This run uses the IHP SG13G2 PDK with a modified .lib file. The gates' delay, capacitance and power values were changed, so the results differ from those of the original IHP SG13G2. The other PDK files (.lef, .gds, wire RC) are unchanged.

<file path="src/rtl/gshare_branch_predictor.sv">
// gshare_branch_predictor
//   Gshare conditional-branch predictor that sits beside fetch. The pattern
//   table is indexed by PC[INDEX_BITS+1:2] XOR global history. Each accepted
//   branch is pushed into an in-order queue until execute resolves it. A
//   resolve trains the counter of the oldest branch. A misprediction
//   restores the history from that entry and flushes every younger branch.
//
// Ports
//   i_saat            clock (rising edge)
//   i_reset           synchronous active-high reset
//   i_buyruk_gecerli  fetch word / PC valid
//   i_buyruk_sayaci   PC of fetched instruction
//   i_buyruk          fetched instruction word
//   o_buyruk_ongoru   prediction of last accepted branch (1 = taken)
//   o_ongoru_gecerli  one-cycle pulse: new prediction
//   i_sonuc_gecerli   oldest outstanding branch resolves this cycle
//   i_buyruk_atladi   actual outcome of that branch
//   o_ongoru_yanlis   one-cycle pulse: resolved branch was mispredicted
//   o_kuyruk_dolu     queue full; fetch must stall branches
module gshare_branch_predictor #(
  parameter int PHT_ENTRIES   = 64,
  parameter int GHR_WIDTH     = 6,
  parameter int COUNTER_WIDTH = 2,
  parameter int QUEUE_DEPTH   = 4
) (
  input  logic        i_saat,
  input  logic        i_reset,
  input  logic        i_buyruk_gecerli,
  input  logic [31:0] i_buyruk_sayaci,
  input  logic [31:0] i_buyruk,
  output logic        o_buyruk_ongoru,
  output logic        o_ongoru_gecerli,
  input  logic        i_sonuc_gecerli,
  input  logic        i_buyruk_atladi,
  output logic        o_ongoru_yanlis,
  output logic        o_kuyruk_dolu
);

  localparam int INDEX_BITS = $clog2(PHT_ENTRIES);
  localparam int PTR_BITS   = $clog2(QUEUE_DEPTH);
  localparam int CNT_BITS   = PTR_BITS + 1;
  localparam logic [CNT_BITS-1:0]      FULL_CNT = CNT_BITS'(QUEUE_DEPTH);
  localparam logic [COUNTER_WIDTH-1:0] CTR_INIT = {1'b0, {(COUNTER_WIDTH-1){1'b1}}};
  localparam logic [COUNTER_WIDTH-1:0] CTR_MAX  = '1;

  function automatic logic [COUNTER_WIDTH-1:0] sat_update(
    input logic [COUNTER_WIDTH-1:0] c, input logic taken);
    if (taken) return (c == CTR_MAX) ? c : c + COUNTER_WIDTH'(1);
    else       return (c == '0)      ? c : c - COUNTER_WIDTH'(1);
  endfunction

  function automatic logic [GHR_WIDTH-1:0] shift_in(
    input logic [GHR_WIDTH-1:0] g, input logic b);
    return (g << 1) | GHR_WIDTH'(b);
  endfunction

  logic [COUNTER_WIDTH-1:0] pht_q [PHT_ENTRIES];
  logic [COUNTER_WIDTH-1:0] pht_d [PHT_ENTRIES];
  logic [GHR_WIDTH-1:0]     ghr_q, ghr_d;
  logic [INDEX_BITS-1:0]    q_idx_q  [QUEUE_DEPTH];
  logic [INDEX_BITS-1:0]    q_idx_d  [QUEUE_DEPTH];
  logic                     q_pred_q [QUEUE_DEPTH];
  logic                     q_pred_d [QUEUE_DEPTH];
  logic [GHR_WIDTH-1:0]     q_ghr_q  [QUEUE_DEPTH];
  logic [GHR_WIDTH-1:0]     q_ghr_d  [QUEUE_DEPTH];
  logic [PTR_BITS-1:0]      head_q, head_d, tail_q, tail_d;
  logic [CNT_BITS-1:0]      count_q, count_d;
  logic                     pred_q, pred_d;
  logic                     pred_vld_q, pred_vld_d;
  logic                     mispred_q, mispred_d;

  logic                  is_branch, q_empty, q_full, resolve, mispredict, accept;
  logic [INDEX_BITS-1:0] lookup_idx;
  logic                  lookup_pred;

  logic unused_bits;
  assign unused_bits = ^{i_buyruk[31:7], i_buyruk_sayaci[31:INDEX_BITS+2],
                         i_buyruk_sayaci[1:0]};

  // Lookup / resolve decode
  always_comb begin
    is_branch   = i_buyruk_gecerli && (i_buyruk[6:0] == 7'b1100011);
    q_empty     = (count_q == '0);
    q_full      = (count_q == FULL_CNT);
    resolve     = i_sonuc_gecerli && !q_empty;
    mispredict  = resolve && (i_buyruk_atladi != q_pred_q[head_q]);
    lookup_idx  = i_buyruk_sayaci[INDEX_BITS+1:2] ^ INDEX_BITS'(ghr_q);
    // Reads the pre-update counter even if this cycle's resolve trains it.
    lookup_pred = pht_q[lookup_idx][COUNTER_WIDTH-1];
    // A correct resolve frees its slot, so a full queue can still accept.
    accept      = is_branch && !mispredict && (!q_full || resolve);
  end

  // Next-state
  always_comb begin
    pht_d    = pht_q;
    ghr_d    = ghr_q;
    q_idx_d  = q_idx_q;
    q_pred_d = q_pred_q;
    q_ghr_d  = q_ghr_q;
    head_d   = head_q + PTR_BITS'(resolve);
    tail_d   = tail_q + PTR_BITS'(accept);
    count_d  = count_q + CNT_BITS'(accept) - CNT_BITS'(resolve);
    pred_d   = accept ? lookup_pred : pred_q;
    pred_vld_d = accept;
    mispred_d  = mispredict;

    if (resolve)
      pht_d[q_idx_q[head_q]] = sat_update(pht_q[q_idx_q[head_q]], i_buyruk_atladi);

    if (accept) begin
      q_idx_d[tail_q]  = lookup_idx;
      q_pred_d[tail_q] = lookup_pred;
      q_ghr_d[tail_q]  = ghr_q;
      ghr_d            = shift_in(ghr_q, lookup_pred);
    end

    if (mispredict) begin
      ghr_d   = shift_in(q_ghr_q[head_q], i_buyruk_atladi);
      head_d  = '0;
      tail_d  = '0;
      count_d = '0;
    end
  end

  // Control state and pattern table
  always_ff @(posedge i_saat) begin
    if (i_reset) begin
      for (int i = 0; i < PHT_ENTRIES; i++) pht_q[i] <= CTR_INIT;
      ghr_q      <= '0;
      head_q     <= '0;
      tail_q     <= '0;
      count_q    <= '0;
      pred_q     <= 1'b0;
      pred_vld_q <= 1'b0;
      mispred_q  <= 1'b0;
    end else begin
      pht_q      <= pht_d;
      ghr_q      <= ghr_d;
      head_q     <= head_d;
      tail_q     <= tail_d;
      count_q    <= count_d;
      pred_q     <= pred_d;
      pred_vld_q <= pred_vld_d;
      mispred_q  <= mispred_d;
    end
  end

  // Queue payload; occupancy alone decides which slots are live.
  always_ff @(posedge i_saat) begin
    q_idx_q  <= q_idx_d;
    q_pred_q <= q_pred_d;
    q_ghr_q  <= q_ghr_d;
  end

  assign o_buyruk_ongoru  = pred_q;
  assign o_ongoru_gecerli = pred_vld_q;
  assign o_ongoru_yanlis  = mispred_q;
  assign o_kuyruk_dolu    = (count_q == FULL_CNT);

endmodule

</file>
<file path="config.mk">
export PLATFORM = ihp-sg13g2
export DESIGN_NAME = gshare_branch_predictor
export DESIGN_NICKNAME = d
export VERILOG_FILES = /design/src/rtl/gshare_branch_predictor.sv
export SDC_FILE = /design/constraint.sdc
export NUM_CORES = 1
export LEC_CHECK = 0
export BUFFER_PORTS_ARGS = -buffer_cell sg13g2_buf_2
export CORE_ASPECT_RATIO = 0.8
export CORE_UTILIZATION = 30
export DETAILED_ROUTE_END_ITERATION = 7
export LIB_FILES = /design/modified/sg13g2_stdcell_typ_1p20V_25C.lib
export PLACE_DENSITY = 0.48
export SLEW_MARGIN = 10
export SYNTH_ARGS = -nofsm -noshare
export SYNTH_HDL_FRONTEND = slang
export SYNTH_SLANG_ARGS = --single-unit
</file>
<file path="constraint.sdc">
create_clock -name i_saat -period 1.65 [get_ports i_saat]
set_input_delay 0.33 -clock i_saat [delete_from_list [all_inputs] [get_ports i_saat]]
set_output_delay 0.33 -clock i_saat [all_outputs]
set_load 0.03 [all_outputs]
</file>
<file path="ihp-sg13g2_excerpts/config.mk">
# Excerpt of ihp-sg13g2/config.mk
# The design's config.mk overrides what is set with ?=.
export DONT_USE_CELLS += \
sg13g2_lgcp_1 \
sg13g2_sighold \
sg13g2_slgcp_1 \
sg13g2_dfrbp_2
export CORE_MARGIN ?= 17.5
export PLACE_DENSITY ?= 0.65
export MIN_ROUTING_LAYER    ?= Metal2
export MAX_ROUTING_LAYER    ?= Metal5
</file>
<file path="ihp-sg13g2_excerpts/tech.lef">
# Excerpt of ihp-sg13g2/lef/sg13g2_tech.lef
LAYER Metal1
  TYPE ROUTING ;
  DIRECTION HORIZONTAL ;
  PITCH 0.42 ;
  WIDTH 0.16 ;
END Metal1
LAYER Metal2
  TYPE ROUTING ;
  DIRECTION VERTICAL ;
  PITCH 0.48 ;
  WIDTH 0.20 ;
END Metal2
LAYER Metal3
  TYPE ROUTING ;
  DIRECTION HORIZONTAL ;
  PITCH 0.42 ;
  WIDTH 0.20 ;
END Metal3
LAYER Metal4
  TYPE ROUTING ;
  DIRECTION VERTICAL ;
  PITCH 0.48 ;
  WIDTH 0.20 ;
END Metal4
LAYER Metal5
  TYPE ROUTING ;
  DIRECTION HORIZONTAL ;
  PITCH 0.42 ;
  WIDTH 0.20 ;
END Metal5
# Excerpt of ihp-sg13g2/lef/sg13g2_stdcell.lef
SITE CoreSite
  CLASS CORE ;
  SIZE 0.48 BY 3.78 ;
END CoreSite
</file>
<file path="ihp-sg13g2_excerpts/setRC.tcl">
# Excerpt of ihp-sg13g2/setRC.tcl
# Resistance in kohm and capacitance in pF, per um of wire. Final timing uses extracted values instead.
set_layer_rc -layer Metal2 -resistance 2.53519E-03 -capacitance 1.69121E-04
set_layer_rc -layer Metal3 -resistance 1.54329E-03 -capacitance 1.82832E-04
set_layer_rc -layer Metal4 -resistance 6.31424E-04 -capacitance 1.66454E-04
set_layer_rc -layer Metal5 -resistance 6.84051E-04 -capacitance 8.57431E-05
set_wire_rc -signal -resistance 2.07259E-03 -capacitance 1.73072E-04
set_wire_rc -clock -resistance 2.48603E-03 -capacitance 1.44812E-04
</file>
<file path="ihp-sg13g2_excerpts/modified/cells.lib">
/* modified .lib (not the original values) */
/* Excerpt of the modified library that the flow read. Cells: for some kinds of gate, the type with
   the most total area after synthesis (run 1). Some cells of the worst setup path after synthesis
   (run 1) are included. Delay tables are given for some arcs of that path, cut to the rows and
   columns near its slews and loads. Of an arc's conditions, only those that set its delay on the
   path are kept. Further tables are examples, with their first few index points only. Everything
   else is left out. */
/* /design/modified/sg13g2_stdcell_typ_1p20V_25C.lib (modified) */
library (sg13g2_stdcell_typ_1p20V_25C) {
  delay_model : table_lookup;
  capacitive_load_unit (1,pf);
  leakage_power_unit : "1pW";
  time_unit : "1ns";
  voltage_unit : "1V";
  nom_voltage : 1.2;
  power_lut_template (POWER_7x7ds1) {
    variable_1 : input_transition_time;
    variable_2 : total_output_net_capacitance;
  }
  lu_table_template (TIMING_DELAY_7x7ds1) {
    variable_1 : input_net_transition;
    variable_2 : total_output_net_capacitance;
  }
  power_lut_template (passive_POWER_7x1ds1) {
    variable_1 : input_transition_time;
  }
  cell (sg13g2_a21oi_1) {
    area : 9.072;
    cell_leakage_power : 164.847;
    pin (Y) {
      direction : "output";
      function : "!((A1*A2)+B1)";
    }
    pin (A1) {
      direction : "input";
      capacitance : 0.00301392;
      rise_capacitance : 0.00298592;
      fall_capacitance : 0.00304192;
    }
    pin (A2) {
      direction : "input";
      capacitance : 0.00304949;
      rise_capacitance : 0.00309582;
      fall_capacitance : 0.00300316;
    }
    pin (B1) {
      direction : "input";
      capacitance : 0.00287829;
      rise_capacitance : 0.0029488;
      fall_capacitance : 0.00280779;
    }
  }
  cell (sg13g2_a22oi_1) {
    area : 10.8486;
    pin (Y) {
      direction : "output";
      function : "!((A1*A2)+(B1*B2))";
      timing () {
        related_pin : "A2";
        timing_sense : negative_unate;
        timing_type : combinational;
        when : "(A1 * B1)";
        cell_rise (TIMING_DELAY_7x7ds1) {
          index_1 ("0.0186, 0.0966");
          index_2 ("0.001, 0.0234, 0.039");
          values ( \
            "0.0442018, 0.138362, 0.202782", \
            "0.0658348, 0.162685, 0.227503" \
          );
        }
      }
    }
    pin (A1) {
      direction : "input";
      capacitance : 0.00310361;
      rise_capacitance : 0.00308057;
      fall_capacitance : 0.00312665;
    }
    pin (A2) {
      direction : "input";
      capacitance : 0.00309569;
      rise_capacitance : 0.00314706;
      fall_capacitance : 0.00304433;
    }
    pin (B1) {
      direction : "input";
      capacitance : 0.00303787;
      rise_capacitance : 0.00317505;
      fall_capacitance : 0.0029007;
    }
    pin (B2) {
      direction : "input";
      capacitance : 0.00301539;
      rise_capacitance : 0.00307879;
      fall_capacitance : 0.002952;
    }
  }
  cell (sg13g2_and2_1) {
    area : 9.072;
    cell_leakage_power : 130.73;
    pin (X) {
      direction : "output";
      function : "(A*B)";
      timing () {
        related_pin : "A";
        timing_sense : positive_unate;
        timing_type : combinational;
        cell_rise (TIMING_DELAY_7x7ds1) {
          index_1 ("0.0186, 0.0966");
          index_2 ("0.001, 0.0234, 0.039");
          values ( \
            "0.0550269, 0.112118, 0.148392", \
            "0.0817444, 0.139643, 0.175854" \
          );
        }
      }
    }
    pin (A) {
      direction : "input";
      capacitance : 0.00223745;
      rise_capacitance : 0.00223905;
      fall_capacitance : 0.00223585;
    }
    pin (B) {
      direction : "input";
      capacitance : 0.00223179;
      rise_capacitance : 0.00227876;
      fall_capacitance : 0.00218481;
    }
  }
  cell (sg13g2_buf_8) {
    area : 23.5872;
    cell_leakage_power : 1329.96;
    pin (X) {
      direction : "output";
      function : "A";
      timing () {
        related_pin : "A";
        timing_sense : positive_unate;
        timing_type : combinational;
        cell_rise (TIMING_DELAY_7x7ds1) {
          index_1 ("0.0186, 0.0966, 0.174");
          index_2 ("0.001, 0.1872, 0.312");
          values ( \
            "0.0368745, 0.0849493, 0.113901", \
            "0.0618278, 0.110679, 0.139533", \
            "0.0780622, 0.128209, 0.157001" \
          );
        }
      }
    }
    pin (A) {
      direction : "input";
      capacitance : 0.00967933;
      rise_capacitance : 0.009841;
      fall_capacitance : 0.00951767;
    }
  }
  cell (sg13g2_dfrbpq_1) {
    area : 48.9888;
    cell_leakage_power : 484.99;
    pin (Q) {
      direction : "output";
      function : "IQ";
      timing () {
        related_pin : "CLK";
        timing_sense : non_unate;
        timing_type : rising_edge;
        cell_fall (TIMING_DELAY_7x7ds1) {
          index_1 ("0.0186, 0.0966");
          index_2 ("0.001, 0.0234");
          values ( \
            "0.121885, 0.165203", \
            "0.151596, 0.195014" \
          );
        }
      }
    }
    pin (CLK) {
      direction : "input";
      capacitance : 0.00271429;
      rise_capacitance : 0.00290996;
      fall_capacitance : 0.002486;
      internal_power () {
        rise_power (passive_POWER_7x1ds1) {
          index_1 ("0.0186, 0.0966, 0.174");
          values ( \
            "0.0142504, 0.013752, 0.0137861" \
          );
        }
      }
    }
    pin (D) {
      direction : "input";
      capacitance : 0.00139123;
      rise_capacitance : 0.00138134;
      fall_capacitance : 0.00140113;
    }
    pin (RESET_B) {
      direction : "input";
      capacitance : 0.00498493;
      rise_capacitance : 0.00499466;
      fall_capacitance : 0.00497681;
    }
    ff (IQ,IQN) {
      clear : "RESET_B'";
      clocked_on : "CLK";
      next_state : "D";
    }
  }
  cell (sg13g2_inv_1) {
    area : 5.4432;
    cell_leakage_power : 69.9336;
    pin (Y) {
      direction : "output";
      function : "!(A)";
      timing () {
        related_pin : "A";
        timing_sense : negative_unate;
        timing_type : combinational;
        cell_rise (TIMING_DELAY_7x7ds1) {
          index_1 ("0.0186, 0.0966, 0.174");
          index_2 ("0.001, 0.0234");
          values ( \
            "0.0158348, 0.0653706", \
            "0.0306717, 0.0980818", \
            "0.0380837, 0.123993" \
          );
        }
      }
    }
    pin (A) {
      direction : "input";
      capacitance : 0.00344094;
      rise_capacitance : 0.00350304;
      fall_capacitance : 0.00337885;
    }
  }
  cell (sg13g2_mux2_1) {
    area : 18.144;
    pin (X) {
      direction : "output";
      function : "(!S*A0)+(S*A1)";
      timing () {
        related_pin : "A1";
        timing_sense : positive_unate;
        timing_type : combinational;
        cell_fall (TIMING_DELAY_7x7ds1) {
          index_1 ("0.0186, 0.0966, 0.174");
          index_2 ("0.001, 0.0234, 0.039");
          values ( \
            "0.0872942, 0.154591, 0.188357", \
            "0.115808, 0.183993, 0.217934", \
            "0.137429, 0.207527, 0.241716" \
          );
        }
      }
    }
    pin (A0) {
      direction : "input";
      capacitance : 0.00316983;
      rise_capacitance : 0.00321823;
      fall_capacitance : 0.00312141;
    }
    pin (A1) {
      direction : "input";
      capacitance : 0.00328846;
      rise_capacitance : 0.00333667;
      fall_capacitance : 0.00324024;
    }
    pin (S) {
      direction : "input";
      capacitance : 0.00575735;
      rise_capacitance : 0.00581011;
      fall_capacitance : 0.00570459;
    }
  }
  cell (sg13g2_mux4_1) {
    area : 38.1024;
    cell_leakage_power : 623.067;
    pin (X) {
      direction : "output";
      function : "(A0*(!S0*!S1))+(A1*(S0*!S1))+(A2*(!S0*S1))+(A3*(S0*S1))";
      internal_power () {
        related_pin : "S1";
        rise_power (POWER_7x7ds1) {
          index_1 ("0.0186, 0.0966");
          index_2 ("0.001, 0.0234, 0.039");
          values ( \
            "0.0132369, 0.0137695, 0.0138508", \
            "0.0137592, 0.0144042, 0.0144466" \
          );
        }
      }
    }
    pin (A0) {
      direction : "input";
      capacitance : 0.00317194;
      rise_capacitance : 0.0032215;
      fall_capacitance : 0.00312237;
    }
    pin (A1) {
      direction : "input";
      capacitance : 0.0031461;
      rise_capacitance : 0.00319263;
      fall_capacitance : 0.00309959;
    }
    pin (A2) {
      direction : "input";
      capacitance : 0.0031704;
      rise_capacitance : 0.00321799;
      fall_capacitance : 0.0031228;
    }
    pin (A3) {
      direction : "input";
      capacitance : 0.0032408;
      rise_capacitance : 0.00328706;
      fall_capacitance : 0.00319453;
    }
    pin (S0) {
      direction : "input";
      capacitance : 0.00940361;
      rise_capacitance : 0.011207;
      fall_capacitance : 0.00760027;
    }
    pin (S1) {
      direction : "input";
      capacitance : 0.00572058;
      rise_capacitance : 0.00578356;
      fall_capacitance : 0.00565759;
    }
  }
  cell (sg13g2_nand2_1) {
    area : 7.2576;
    cell_leakage_power : 94.2449;
    pin (Y) {
      direction : "output";
      function : "!(A*B)";
    }
    pin (A) {
      direction : "input";
      capacitance : 0.00343426;
      rise_capacitance : 0.00348389;
      fall_capacitance : 0.00338462;
    }
    pin (B) {
      direction : "input";
      capacitance : 0.00354396;
      rise_capacitance : 0.00368428;
      fall_capacitance : 0.00340364;
    }
  }
  cell (sg13g2_nand4_1) {
    area : 10.8864;
    pin (Y) {
      direction : "output";
      function : "!(A*B*C*D)";
      timing () {
        related_pin : "A";
        timing_sense : negative_unate;
        timing_type : combinational;
        cell_fall (TIMING_DELAY_7x7ds1) {
          index_1 ("0.0186, 0.0966, 0.174");
          index_2 ("0.001, 0.0234");
          values ( \
            "0.0462852, 0.19133", \
            "0.0674599, 0.218296", \
            "0.0823794, 0.245223" \
          );
        }
      }
    }
    pin (A) {
      direction : "input";
      capacitance : 0.00341653;
      rise_capacitance : 0.00345394;
      fall_capacitance : 0.0033791;
    }
    pin (B) {
      direction : "input";
      capacitance : 0.0035823;
      rise_capacitance : 0.00369731;
      fall_capacitance : 0.00346729;
    }
    pin (C) {
      direction : "input";
      capacitance : 0.00360459;
      rise_capacitance : 0.00373472;
      fall_capacitance : 0.00347447;
    }
    pin (D) {
      direction : "input";
      capacitance : 0.00356921;
      rise_capacitance : 0.00371431;
      fall_capacitance : 0.00342413;
    }
  }
  cell (sg13g2_nor2_1) {
    area : 7.2576;
    cell_leakage_power : 96.1913;
    pin (Y) {
      direction : "output";
      function : "!(A+B)";
      timing () {
        related_pin : "A";
        timing_sense : negative_unate;
        timing_type : combinational;
        cell_rise (TIMING_DELAY_7x7ds1) {
          index_1 ("0.0186, 0.0966, 0.174");
          index_2 ("0.001, 0.0234");
          values ( \
            "0.0373336, 0.153896", \
            "0.0583934, 0.181596", \
            "0.0698365, 0.205764" \
          );
        }
      }
    }
    pin (A) {
      direction : "input";
      capacitance : 0.00273661;
      rise_capacitance : 0.00271096;
      fall_capacitance : 0.00276226;
    }
    pin (B) {
      direction : "input";
      capacitance : 0.00262715;
      rise_capacitance : 0.00269349;
      fall_capacitance : 0.00256081;
    }
  }
  cell (sg13g2_o21ai_1) {
    area : 9.072;
    cell_leakage_power : 150.702;
    pin (Y) {
      direction : "output";
      function : "!((A1+A2)*B1)";
      timing () {
        related_pin : "A1";
        timing_sense : negative_unate;
        timing_type : combinational;
        cell_rise (TIMING_DELAY_7x7ds1) {
          index_1 ("0.0186, 0.0966");
          index_2 ("0.001, 0.0234, 0.039");
          values ( \
            "0.0554784, 0.18561, 0.274717", \
            "0.0791391, 0.212507, 0.301848" \
          );
        }
      }
      internal_power () {
        related_pin : "B1";
        rise_power (POWER_7x7ds1) {
          index_1 ("0.0186, 0.0966");
          index_2 ("0.001, 0.0234, 0.039");
          values ( \
            "0.00205411, 0.00267701, 0.00266777", \
            "0.00186809, 0.00239073, 0.002438" \
          );
        }
      }
    }
    pin (A1) {
      direction : "input";
      capacitance : 0.0034727;
      rise_capacitance : 0.00356811;
      fall_capacitance : 0.00337729;
    }
    pin (A2) {
      direction : "input";
      capacitance : 0.00344082;
      rise_capacitance : 0.00363337;
      fall_capacitance : 0.00324827;
    }
    pin (B1) {
      direction : "input";
      capacitance : 0.00330592;
      rise_capacitance : 0.00339861;
      fall_capacitance : 0.00321323;
    }
  }
  cell (sg13g2_or3_1) {
    area : 12.7008;
    cell_leakage_power : 169.473;
    pin (X) {
      direction : "output";
      function : "(A+B+C)";
    }
    pin (A) {
      direction : "input";
      capacitance : 0.00262017;
      rise_capacitance : 0.00263086;
      fall_capacitance : 0.0026095;
    }
    pin (B) {
      direction : "input";
      capacitance : 0.00255291;
      rise_capacitance : 0.00259002;
      fall_capacitance : 0.00251579;
    }
    pin (C) {
      direction : "input";
      capacitance : 0.00242711;
      rise_capacitance : 0.00252438;
      fall_capacitance : 0.00232985;
    }
  }
  cell (sg13g2_or4_1) {
    area : 14.5152;
    pin (X) {
      direction : "output";
      function : "(A+B+C+D)";
      timing () {
        related_pin : "D";
        timing_sense : positive_unate;
        timing_type : combinational;
        cell_fall (TIMING_DELAY_7x7ds1) {
          index_1 ("0.0186, 0.0966");
          index_2 ("0.001, 0.0234");
          values ( \
            "0.113981, 0.184226", \
            "0.134927, 0.205458" \
          );
        }
      }
    }
    pin (A) {
      direction : "input";
      capacitance : 0.00261373;
      rise_capacitance : 0.00262703;
      fall_capacitance : 0.00260043;
    }
    pin (B) {
      direction : "input";
      capacitance : 0.00252212;
      rise_capacitance : 0.00255757;
      fall_capacitance : 0.00248668;
    }
    pin (C) {
      direction : "input";
      capacitance : 0.00248903;
      rise_capacitance : 0.00254052;
      fall_capacitance : 0.00243755;
    }
    pin (D) {
      direction : "input";
      capacitance : 0.00240611;
      rise_capacitance : 0.00251144;
      fall_capacitance : 0.00230079;
    }
  }
  cell (sg13g2_tiehi) {
    area : 7.2576;
    cell_leakage_power : 91.7444;
    pin (L_HI) {
      direction : "output";
      function : "1";
    }
  }
  cell (sg13g2_xnor2_1) {
    area : 14.5152;
    cell_leakage_power : 299.941;
    pin (Y) {
      direction : "output";
      function : "!(A^B)";
      timing () {
        related_pin : "A";
        timing_sense : non_unate;
        timing_type : combinational;
        cell_rise (TIMING_DELAY_7x7ds1) {
          index_1 ("0.0186, 0.0966, 0.174");
          index_2 ("0.001, 0.0234");
          values ( \
            "0.0386212, 0.132355", \
            "0.0581758, 0.155194", \
            "0.0703235, 0.174921" \
          );
        }
      }
    }
    pin (A) {
      direction : "input";
      capacitance : 0.00449743;
      rise_capacitance : 0.00452398;
      fall_capacitance : 0.00447088;
    }
    pin (B) {
      direction : "input";
      capacitance : 0.00407065;
      rise_capacitance : 0.00408769;
      fall_capacitance : 0.00405361;
    }
  }
}
</file>
The following results are with the modified .lib, not the original.
# --- Cells and area after synthesis (run 1), for the excerpt's cell types ---
synth_cells_by_type:
  columns: ["cell", "count", "total_area_um2"]
  rows:
  - ["dfrbpq_1", 192, 9405.8]
  - ["mux4_1", 54, 2057.5]
  - ["o21ai_1", 186, 1687.4]
  - ["a21oi_1", 145, 1315.4]
  - ["nand2_1", 112, 812.9]
  - ["mux2_1", 44, 798.3]
  - ["inv_1", 88, 479.0]
  - ["buf_8", 17, 401.0]
  - ["nor2_1", 50, 362.9]
  - ["xnor2_1", 10, 145.2]
  - ["a22oi_1", 10, 108.5]
  - ["and2_1", 9, 81.6]
  - ["nand4_1", 5, 54.4]
  - ["or3_1", 4, 50.8]
  - ["or4_1", 1, 14.5]
  - ["tiehi", 1, 7.3]
  - ["types not in the excerpt (21)", 259, 2839.5]
  - ["total", 1187, 20622.1]

# --- Slew, load and delay along the worst setup path after synthesis (run 1) ---
# No wires, ideal clock.
synth_path_start:
  kind: "register to register"
  launch_clock_arrival_ns: 0.0000
synth_arcs:
  columns: ["cell", "arc", "edges", "in_slew_ns", "output_load_pF", "cell_delay_ns"]
  rows:
  - ["dfrbpq_1", "CLK -> Q", "rise -> fall", 0.0000, 0.0095, 0.1313]
  - ["buf_8", "A -> X", "fall -> fall", 0.0307, 0.0475, 0.0563]
  - ["mux4_1", "S0 -> X", "fall -> rise", 0.0221, 0.0044, 0.1706]
  - ["buf_4", "A -> X", "rise -> rise", 0.0365, 0.0882, 0.1002]
  - ["mux4_1", "S0 -> X", "rise -> fall", 0.0673, 0.0032, 0.2049]
  - ["mux2_1", "A1 -> X", "fall -> fall", 0.0354, 0.0030, 0.0996]
  - ["a22oi_1", "A2 -> Y", "fall -> rise", 0.0321, 0.0034, 0.0583]
  - ["nand4_1", "A -> Y", "rise -> fall", 0.0517, 0.0071, 0.0955]
  - ["or4_1", "D -> X", "fall -> fall", 0.0958, 0.0025, 0.1395]
  - ["buf_1", "A -> X", "fall -> fall", 0.0330, 0.0074, 0.0492]
  - ["o21ai_1", "A1 -> Y", "fall -> rise", 0.0220, 0.0098, 0.1079]
  - ["buf_8", "A -> X", "rise -> rise", 0.1098, 0.0710, 0.0831]
  - ["buf_8", "A -> X", "rise -> rise", 0.0339, 0.0293, 0.0491]
  - ["a221oi_1", "B1 -> Y", "rise -> fall", 0.0189, 0.0014, 0.0342]
synth_capture:
  arrival_time_ns: 1.3797
  required_time_ns: 1.5504
  slack_ns: 0.1707

The following results are with the modified .lib, not the original.
==> results of run 1 <==
[metrics by stage]
step,utilization [%],std cells
after floorplan,-,1378
after global placement,35.03,1535
after detailed placement,35.03,1535
after CTS,39.23,1592
after global routing,40.13,1607
final,40.13,1607
[routing by layer]
metal | global-route usage, % | up-vias | wire (um)
Metal1 | - | 5078 | -
Metal2 | 15.54 | 4488 | 22860
Metal3 | 13.36 | 155 | 24630
Metal4 | 0 | 0 | 981
Metal5 | 0 | - | 0
[final cells by class]
type	count	area (um2)
fillers	4160	40420
inverters	91	500.8
tie cells	192	1393
flip-flops and latches	192	9408
multi-input cells	775	9370
repair buffers	308	4199
clock buffers	49	2223
[critical path, cell delays in order, from the launching register on]
cell and delay [ns]:
dfrbpq_2 0.18, mux4_1 0.23, buf_8 0.07, buf_8 0.06, mux4_1 0.23, o21ai_1 0.12, a221oi_1 0.13, nand4_1 0.14
buf_2 0.09, o21ai_1 0.10, buf_2 0.10, buf_16 0.06, buf_16 0.04, buf_16 0.04, a221oi_1 0.04
[where the power goes]
part / internal, mW / switching [mW] / total (mW)
Combinational: 1.10 / 0.823 / 1.93
Clock: 4.27 / 1.83 / 6.10
Sequential: 7.89 / 0.00567 / 7.90
Total: 13.3 / 2.65 / 15.9
[path summary, 6_finish.rpt]
kind	end	slack, ns	depth (start not counted)	start
worst min register to register	q_idx_q[7]	0.22	2	q_idx_q[7]
worst max register to register	pht_q[45]	-0.10	14	head_q[0]
worst max-delay path	pht_q[45]	-0.10	14	head_q[0]
worst min-delay path	q_idx_q[7]	0.22	2	q_idx_q[7]
[layout by cell type, fill, tap and decap left out, types with 2 or more instances in the layout]
| cell type | n |
|---|---|
| a221oi_1 | 50 |
| a22oi_1 | 10 |
| xnor2_1 | 10 |
| dfrbpq_1 | 191 |
| nor4_1 | 3 |
| buf_16 | 68 |
| nor2b_2 | 5 |
| a21oi_2 | 35 |
| nor2b_1 | 8 |
| and2_1 | 9 |
| a21o_1 | 3 |
| nor2_1 | 49 |
| a21oi_1 | 130 |
| tiehi | 192 |
| buf_1 | 140 |
| and4_1 | 2 |
| nand2_1 | 111 |
| mux4_1 | 54 |
| buf_2 | 66 |
| nand4_1 | 5 |
| nor3_1 | 8 |
| o21ai_1 | 186 |
| buf_8 | 57 |
| buf_4 | 26 |
| or3_1 | 4 |
| nand3b_1 | 4 |
| or2_1 | 4 |
| inv_2 | 3 |
| nand2b_1 | 17 |
| mux2_1 | 44 |
| xor2_1 | 2 |
| nand3_1 | 16 |
| inv_1 | 88 |
[what timing repair did]
item | 4_1_cts | 5_1_grt
resized for setup | 61 | 71
setup buffers | 11 | 23
pin swaps | 43 | 36
hold buffers | 0 | 0
setup endpoints to repair | 128 | 128
hold endpoints to repair | 0 | 0
[state kept, by name, indices dropped and copies added, names as in the netlist]
register and cells:
pht_q 128, q_idx_q 24, q_ghr_q 20, ghr_q 6
q_pred_q 4, count_q 3, head_q 2, tail_q 2
o_buyruk_ongoru 1, o_ongoru_gecerli 1, o_ongoru_yanlis 1
[cell families (layout without fill, tap and decap cells)]
| logic type | after synthesis | after routing | synth area share, % |
|---|---|---|---|
| other | 1 | 192 | 0.03519 |
| multiplexers | 98 | 98 | 13.85 |
| AND/OR/NAND/NOR | 251 | 251 | 10.06 |
| XOR/XNOR | 12 | 12 | 0.8446 |
| buffers and inverters | 219 | 448 | 9.405 |
| flip-flops | 192 | 192 | 45.61 |
| AO/OA/AOI/OAI | 414 | 414 | 20.20 |
==> impl_metrics.ini, run 1 <==
[outcome]
status = finished with violations
violations = fanout limit, setup timing

[synthesis]
yosysTopAreaCell = dfrbpq_1
syn_area_um2 = 20620
avgSynthCellArea_um2 = 17.37
yosysWarningCount = 1
synth_area_leaders = dfrbpq_1, mux4_1, o21ai_1, a21oi_1, nand2_1
synth-main-ff-cell = dfrbpq_1
yosys_register_bits = 192
yosysSeqAreaShare_pct = 45.61
netlist.area_leader.share_pct = 45.61
yosysUniqueCellTypes = 37
synth.most_common_cell = dfrbpq_1
synth_common_cells = dfrbpq_1, o21ai_1, a21oi_1
syn_inst = 1187

[floorplanning]
well_tap_count = 0
io_pins = 73
core_um2 = 67510
rows = 61
die_x_um = 328.1
die_area_um2 = 88430
start_util_pct = 30.55
die_height_um = 269.5

[clock_network]
cts_tree = done
cts.clk_slew.worst_paths_ns = 0.01
h-tree-depth = 5
cts_buffers = 49
clkLatencyLatePin_ns = 0.20
cts_sinks = 192
clock-root-buffer = buf_16
clock_path_buffers = 3

[grt]
grt_pass1_vias = 10180
grt_max_degree = 17
grt-ovfl-total = 0
grt_pass1_wl_mm = 72.96
grt.total_usage_pct = 7.199
antenna_found_initial = 0

[route]
dr.pass1.iters = 4
wire_per_inst_um = 30.16
vias = 9721
finalWirelength_mm = 48.46
antenna_left = 0
drc = 0
drt_iter0_drc = 492
vias_per_cell = 6.049

[final_layout]
area_growth_pct = 31.37
fin_nets = 1678
drive_above_1_share_pct = 16.49
finish.instance_area_um2 = 27090
diodes = 0

[timing]
tightest_slew_ns = 0.3230
hold_viol_final = 0
drv_fanout = 1
tns_ns = -5.458
timing.final.ws_setup_ns = -0.1036
whs_ns = 0.2186
fmax_ghz = 0.5703
finalSetupViolCount = 126
fin_worst_skew_ns = 0.009131
max-slew-margin-rel_pct = 87.12
fin_crit_ns = 1.754
period_share_pct = 106.3
rsz0062_at_grt = yes
slew_viol_final = 0

[worst_setup_path]
path_class = reg2reg
worstSetupStartpointType = register
required_ns = 1.74
endpoint_kind = register
crit_fanout = 8
crit_arrival_ns = 1.85

[placement]
dpl.hpwl_mm = 36.89
routabilityCongestion = 0.4591
portBuffers = 21
placedInstanceArea_um2 = 23650
dp_slack_ns = -0.1784

[pwr]
total_power_mw = 15.93
power.leakage_nw = 4263
powerDensity_nw_per_um2 = 587.9
peakVddDrop_v = 0.01048

[hold_path]
hp-class = reg2reg

[flow_run]
maxCapViolations = 0
Note: power is estimated with default switching activity, not from simulation.
==> inputs of run 2 (changes only) <==
clock period = 2.1 ns   (was 1.65 ns; I/O delays follow)
The following results are with the modified .lib, not the original.
==> impl_metrics.ini, run 2 (same netlist as run 1, synthesis figures left out) <==
[route]
finalWirelength_mm = 47.03
wire_per_inst_um = 31.25
drt_iter0_drc = 433
vias = 9282
antenna_left = 0
vias_per_cell = 6.167
dr.pass1.iters = 4
drc = 0

[grt]
grt-ovfl-total = 0
grt_pass1_vias = 9987
grt-busiest-layer = Metal2
grt_max_degree = 17
antenna_found_initial = 0
use_metal2_pct = 14.77
grt_pass1_wl_mm = 71.20
grt_util_metal3_pct = 13.31
grt.total_usage_pct = 7.044
grtUsagemetal4_pct = 0.07203

[floorplanning]
io_pins = 73
rows = 61
well_tap_count = 0
die_height_um = 269.5
die_area_um2 = 88430
die_x_um = 328.1
start_util_pct = 30.55
core_um2 = 67510

[final_layout]
top_regs = pht_q (128), q_idx_q (24), q_ghr_q (20)
fin_nets = 1576
area_growth_pct = 18.79
nFillCells = 4286
utilization_pct = 36.29
layout_common_cells = tiehi, dfrbpq_1, o21ai_1
drive_above_1_share_pct = 9.635
diodes = 0
layout.cells.non_filler = 1505
final_common_cell = tiehi
largest_reg_flops = 128
top_register = pht_q

[worst_setup_path]
crit_arrival_ns = 2.09
crit_buf_inv = 7
worstSetupStartpointType = register
endpoint_kind = register
required_ns = 2.20
crit_slowest_cell = mux4_1
crit_fanout = 8
slowest_delay_ns = 0.25
path_cells = mux4_1 > buf_8 > buf_1 > buf_2 > mux4_1 > nand3_1 > nand4_1 > nor4_2 > buf_1 > buf_2 > buf_2 > buf_1 > o21ai_1 > o21ai_1
path_class = reg2reg
cp_top_family = buffers and inverters

[timing]
slew_viol_final = 0
fin_crit_ns = 1.997
fin_worst_skew_ns = 0.02396
max-slew-margin-rel_pct = 88.00
hold_viol_final = 0
tns_ns = 0
fmax_ghz = 0.5008
finalSetupViolCount = 0
period_share_pct = 95.08
tightest_slew_ns = 0.3009
drv_fanout = 1
whs_ns = 0.2220

[clock_network]
clock-root-buffer = buf_16
cts_buffers = 49
clkLatencyLatePin_ns = 0.21
clock_path_buffers = 3
cts_tree = done
cts_sinks = 192
h-tree-depth = 5
hold_buffers = 0
cts.clk_slew.worst_paths_ns = 0.01

[pwr]
total_power_mw = 11.94
powerDensity_nw_per_um2 = 487.5
power.leakage_nw = 4395
peakVddDrop_v = 0.004911

[flow_run]
maxCapViolations = 0

[hold_path]
hp-class = reg2reg

[placement]
routabilityCongestion = 0.4546
dpl.hpwl_mm = 36.09
portBuffers = 21
dp.cells = 1454

[outcome]
violations = fanout limit
status = finished with violations
-- run 2: layout make-up --
cell class,count,area (um2),share of cell area (%)
flip-flops and latches,192,9408,38.40
multi-input cells,775,9275,37.86
clock buffers,49,2223,9.073
repair buffers,206,1698,6.932
tie cells,192,1393,5.688
inverters,91,500.8,2.044
-- run 2: per-layer routing --
metal   vias up  wire [um]
Metal5        -        152
Metal2     4267      21400
Metal3      142      24310
Metal4        6       1167
Metal1     4867          -
-- run 2: worst paths after layout --
path	cells after the start	slack [ns]	startpoint	endpoint
setup / recovery	14	0.10	head_q[0]	pht_q[28]
hold reg to reg	2	0.22	q_idx_q[16]	q_idx_q[16]
setup reg to reg	14	0.10	head_q[0]	pht_q[28]
hold / removal	2	0.22	q_idx_q[16]	q_idx_q[16]
-- run 2: worst reg2reg max path: cells and delay by family, from the launching register on --
kind | cells | stage delay (ns)
AND/OR/NAND/NOR | 3 | 0.41
buffers and inverters | 7 | 0.66
multiplexers | 2 | 0.47
flip-flops | 1 | 0.18
AO/OA/AOI/OAI | 2 | 0.18
-- run 2: metrics by stage --
step	area (um2)	setup slack, ns
after CTS	24450	0.02775
after floorplan	22010	0.6207
after global placement	22230	0.07897
after global routing	24500	-0.007483
final	24500	0.1033
after detailed placement	22230	0.06265
-- run 2: repair_timing --
item,in CTS,in global routing
endpoints found under the setup margin,0,109
setup buffers,0,2
gates resized for setup,0,14
-- run 2: report_power, final --
part / total [mW] / internal (mW) / switching [mW]
Combinational: 0.937 / 0.397 / 0.541
Clock: 4.80 / 3.36 / 1.44
Sequential: 6.21 / 6.20 / 0.00462
==> inputs of run 3 (changes only) <==
--- a/config.mk
+++ b/config.mk
@@ -12,3 +12,3 @@
 export LIB_FILES = /design/modified/sg13g2_stdcell_typ_1p20V_25C.lib
-export PLACE_DENSITY = 0.48
+export PLACE_DENSITY = 0.49
 export SLEW_MARGIN = 10
==> constraint.sdc (replaced) <==
create_clock -name i_saat -period 1.7 [get_ports i_saat]
set_input_delay 0.34 -clock i_saat [delete_from_list [all_inputs] [get_ports i_saat]]
set_output_delay 0.34 -clock i_saat [all_outputs]
set_load 0.01 [all_outputs]
The following results are with the modified .lib, not the original.
==> impl_metrics.ini, run 3 (same netlist as run 1, synthesis figures left out) <==
[outcome]
status = finished with violations
violations = fanout limit, setup timing

[floorplanning]
core_um2 = 67510
start_util_pct = 30.55
die_area_um2 = 88430
io_pins = 73
rows = 61
well_tap_count = 0
die_x_um = 328.1
die_height_um = 269.5

[timing]
whs_ns = 0.2212
hold_viol_final = 0
drv_fanout = 1
fmax_ghz = 0.5711
fin_crit_ns = 1.751
tightest_slew_ns = 0.2905
fin_worst_skew_ns = 0.01270
finalSetupViolCount = 53
timing.final.ws_setup_ns = -0.05101
period_share_pct = 103.0
tns_ns = -0.9625
max-slew-margin-rel_pct = 88.41
slew_viol_final = 0
rsz0062_at_grt = yes

[final_layout]
final_common_cell = tiehi
drive_above_1_share_pct = 14.84
diodes = 0
utilization_pct = 39.01
largest_reg_flops = 128
top_regs = pht_q (128), q_idx_q (24), q_ghr_q (20)
fin_nets = 1634
top_register = pht_q
area_growth_pct = 27.71
layout_common_cells = tiehi, dfrbpq_1, o21ai_1

[grt]
antenna_found_initial = 0
grt.total_usage_pct = 7.194
grt_pass1_vias = 10200
grt_max_degree = 17
grt-ovfl-total = 0
grt_pass1_wl_mm = 73.20

[route]
vias_per_cell = 6.134
antenna_left = 0
drc = 0
vias = 9588
wire_per_inst_um = 30.83
dr.pass1.iters = 4
finalWirelength_mm = 48.18
drt_iter0_drc = 397

[clock_network]
cts_sinks = 192
cts_tree = done
h-tree-depth = 5
cts.clk_slew.worst_paths_ns = 0.01
hold_buffers = 0
clock-root-buffer = buf_16
clkLatencyLatePin_ns = 0.20
cts_buffers = 49
clock_path_buffers = 3

[worst_setup_path]
reg2reg_to = pht_q[25]
crit_arrival_ns = 1.84
required_ns = 1.79
worstSetupStartpointType = register
path_class = reg2reg
r2r_cells = 20
endpoint_kind = register
timing.rr.start = head_q[0]
r2r_slack_ns = -0.05
crit_fanout = 8

[hold_path]
hp-start = q_idx_q[13]
hold_path_end = q_idx_q[13]
hold_depth = 2
hp-class = reg2reg

[placement]
dpl.hpwl_mm = 36.92
portBuffers = 21
routabilityCongestion = 0.4506

[pwr]
peakVddDrop_v = 0.007734
power.leakage_nw = 4317
powerDensity_nw_per_um2 = 582.2

[flow_run]
maxCapViolations = 0
[run 3: changes by cell type in the layout (fill, tap and decap cells not counted), moves of 2 or more]
cell | previous run | this run
buf_2 | 57 | 69
buf_4 | 7 | 25
buf_1 | 139 | 116
and2_2 | 0 | 2
buf_16 | 49 | 68
buf_8 | 3 | 35
nor2b_2 | 2 | 4
and2_1 | 9 | 7
nor2b_1 | 11 | 9
[run 3: worst max-delay path by stage]
stage              start    endpoint  slack, ns
2_1_floorplan  head_q[0]  pht_q[119]       0.22
3_3_place_gp   head_q[0]   pht_q[55]      -0.06
3_5_place_dp   head_q[0]   pht_q[55]      -0.08
4_1_cts        head_q[0]   pht_q[82]      -0.09
5_1_grt        head_q[0]   pht_q[93]      -0.14
6_report       head_q[0]   pht_q[25]      -0.05
[run 3: area by class of cell]
type | instances | area, um2
clock buffer | 49 | 2223
fill | 4166 | 41180
inverter | 91 | 500.8
multi-input combinational | 775 | 9295
sequential | 192 | 9408
tie | 192 | 1393
timing repair buffer | 264 | 3518
[run 3: per-layer routing]
metal	wire (um)	global-route usage, %	vias up
Metal1	-	-	4985
Metal2	22910	15.33	4454
Metal3	24360	13.47	145
Metal4	887	0.04802	4
Metal5	29	0	-
[run 3: repair_timing]
item	in CTS	in global routing
gates resized for setup	86	27
pin swaps	66	45
endpoints found under the setup margin	127	147
setup buffers	14	11
[run 3: through the flow]
step	power, mW	setup WS [ns]	cells	area [um2]
after global routing	15.66	-0.1416	1563	26340
final	15.33	-0.05101	1563	26340
after CTS	15.32	-0.08861	1555	26080
after floorplan	8.653	0.2207	1378	22010
after detailed placement	9.005	-0.08498	1493	22980
after global placement	9.002	-0.05735	1493	22980
[run 3: power by group]
group | internal, mW | switching, mW | total (mW)
registers | 7.66 | 0.00618 | 7.67
clock network | 4.15 | 1.78 | 5.94
logic | 0.961 | 0.772 | 1.73
total | 12.8 | 2.56 | 15.3
[run 3: critical path, cell delays in order (launching register included)]
cell and delay [ns]:
dfrbpq_2 0.19, buf_8 0.06, mux4_1 0.21, buf_8 0.07, buf_2 0.06, buf_2 0.05, nor2b_2 0.08, buf_1 0.05
buf_1 0.04, a22oi_1 0.05, nor2_1 0.06, a221oi_1 0.09, nand4_1 0.12, buf_1 0.07, buf_2 0.06, o21ai_1 0.09
buf_2 0.10, buf_8 0.05, buf_8 0.05, buf_16 0.04, a221oi_1 0.04
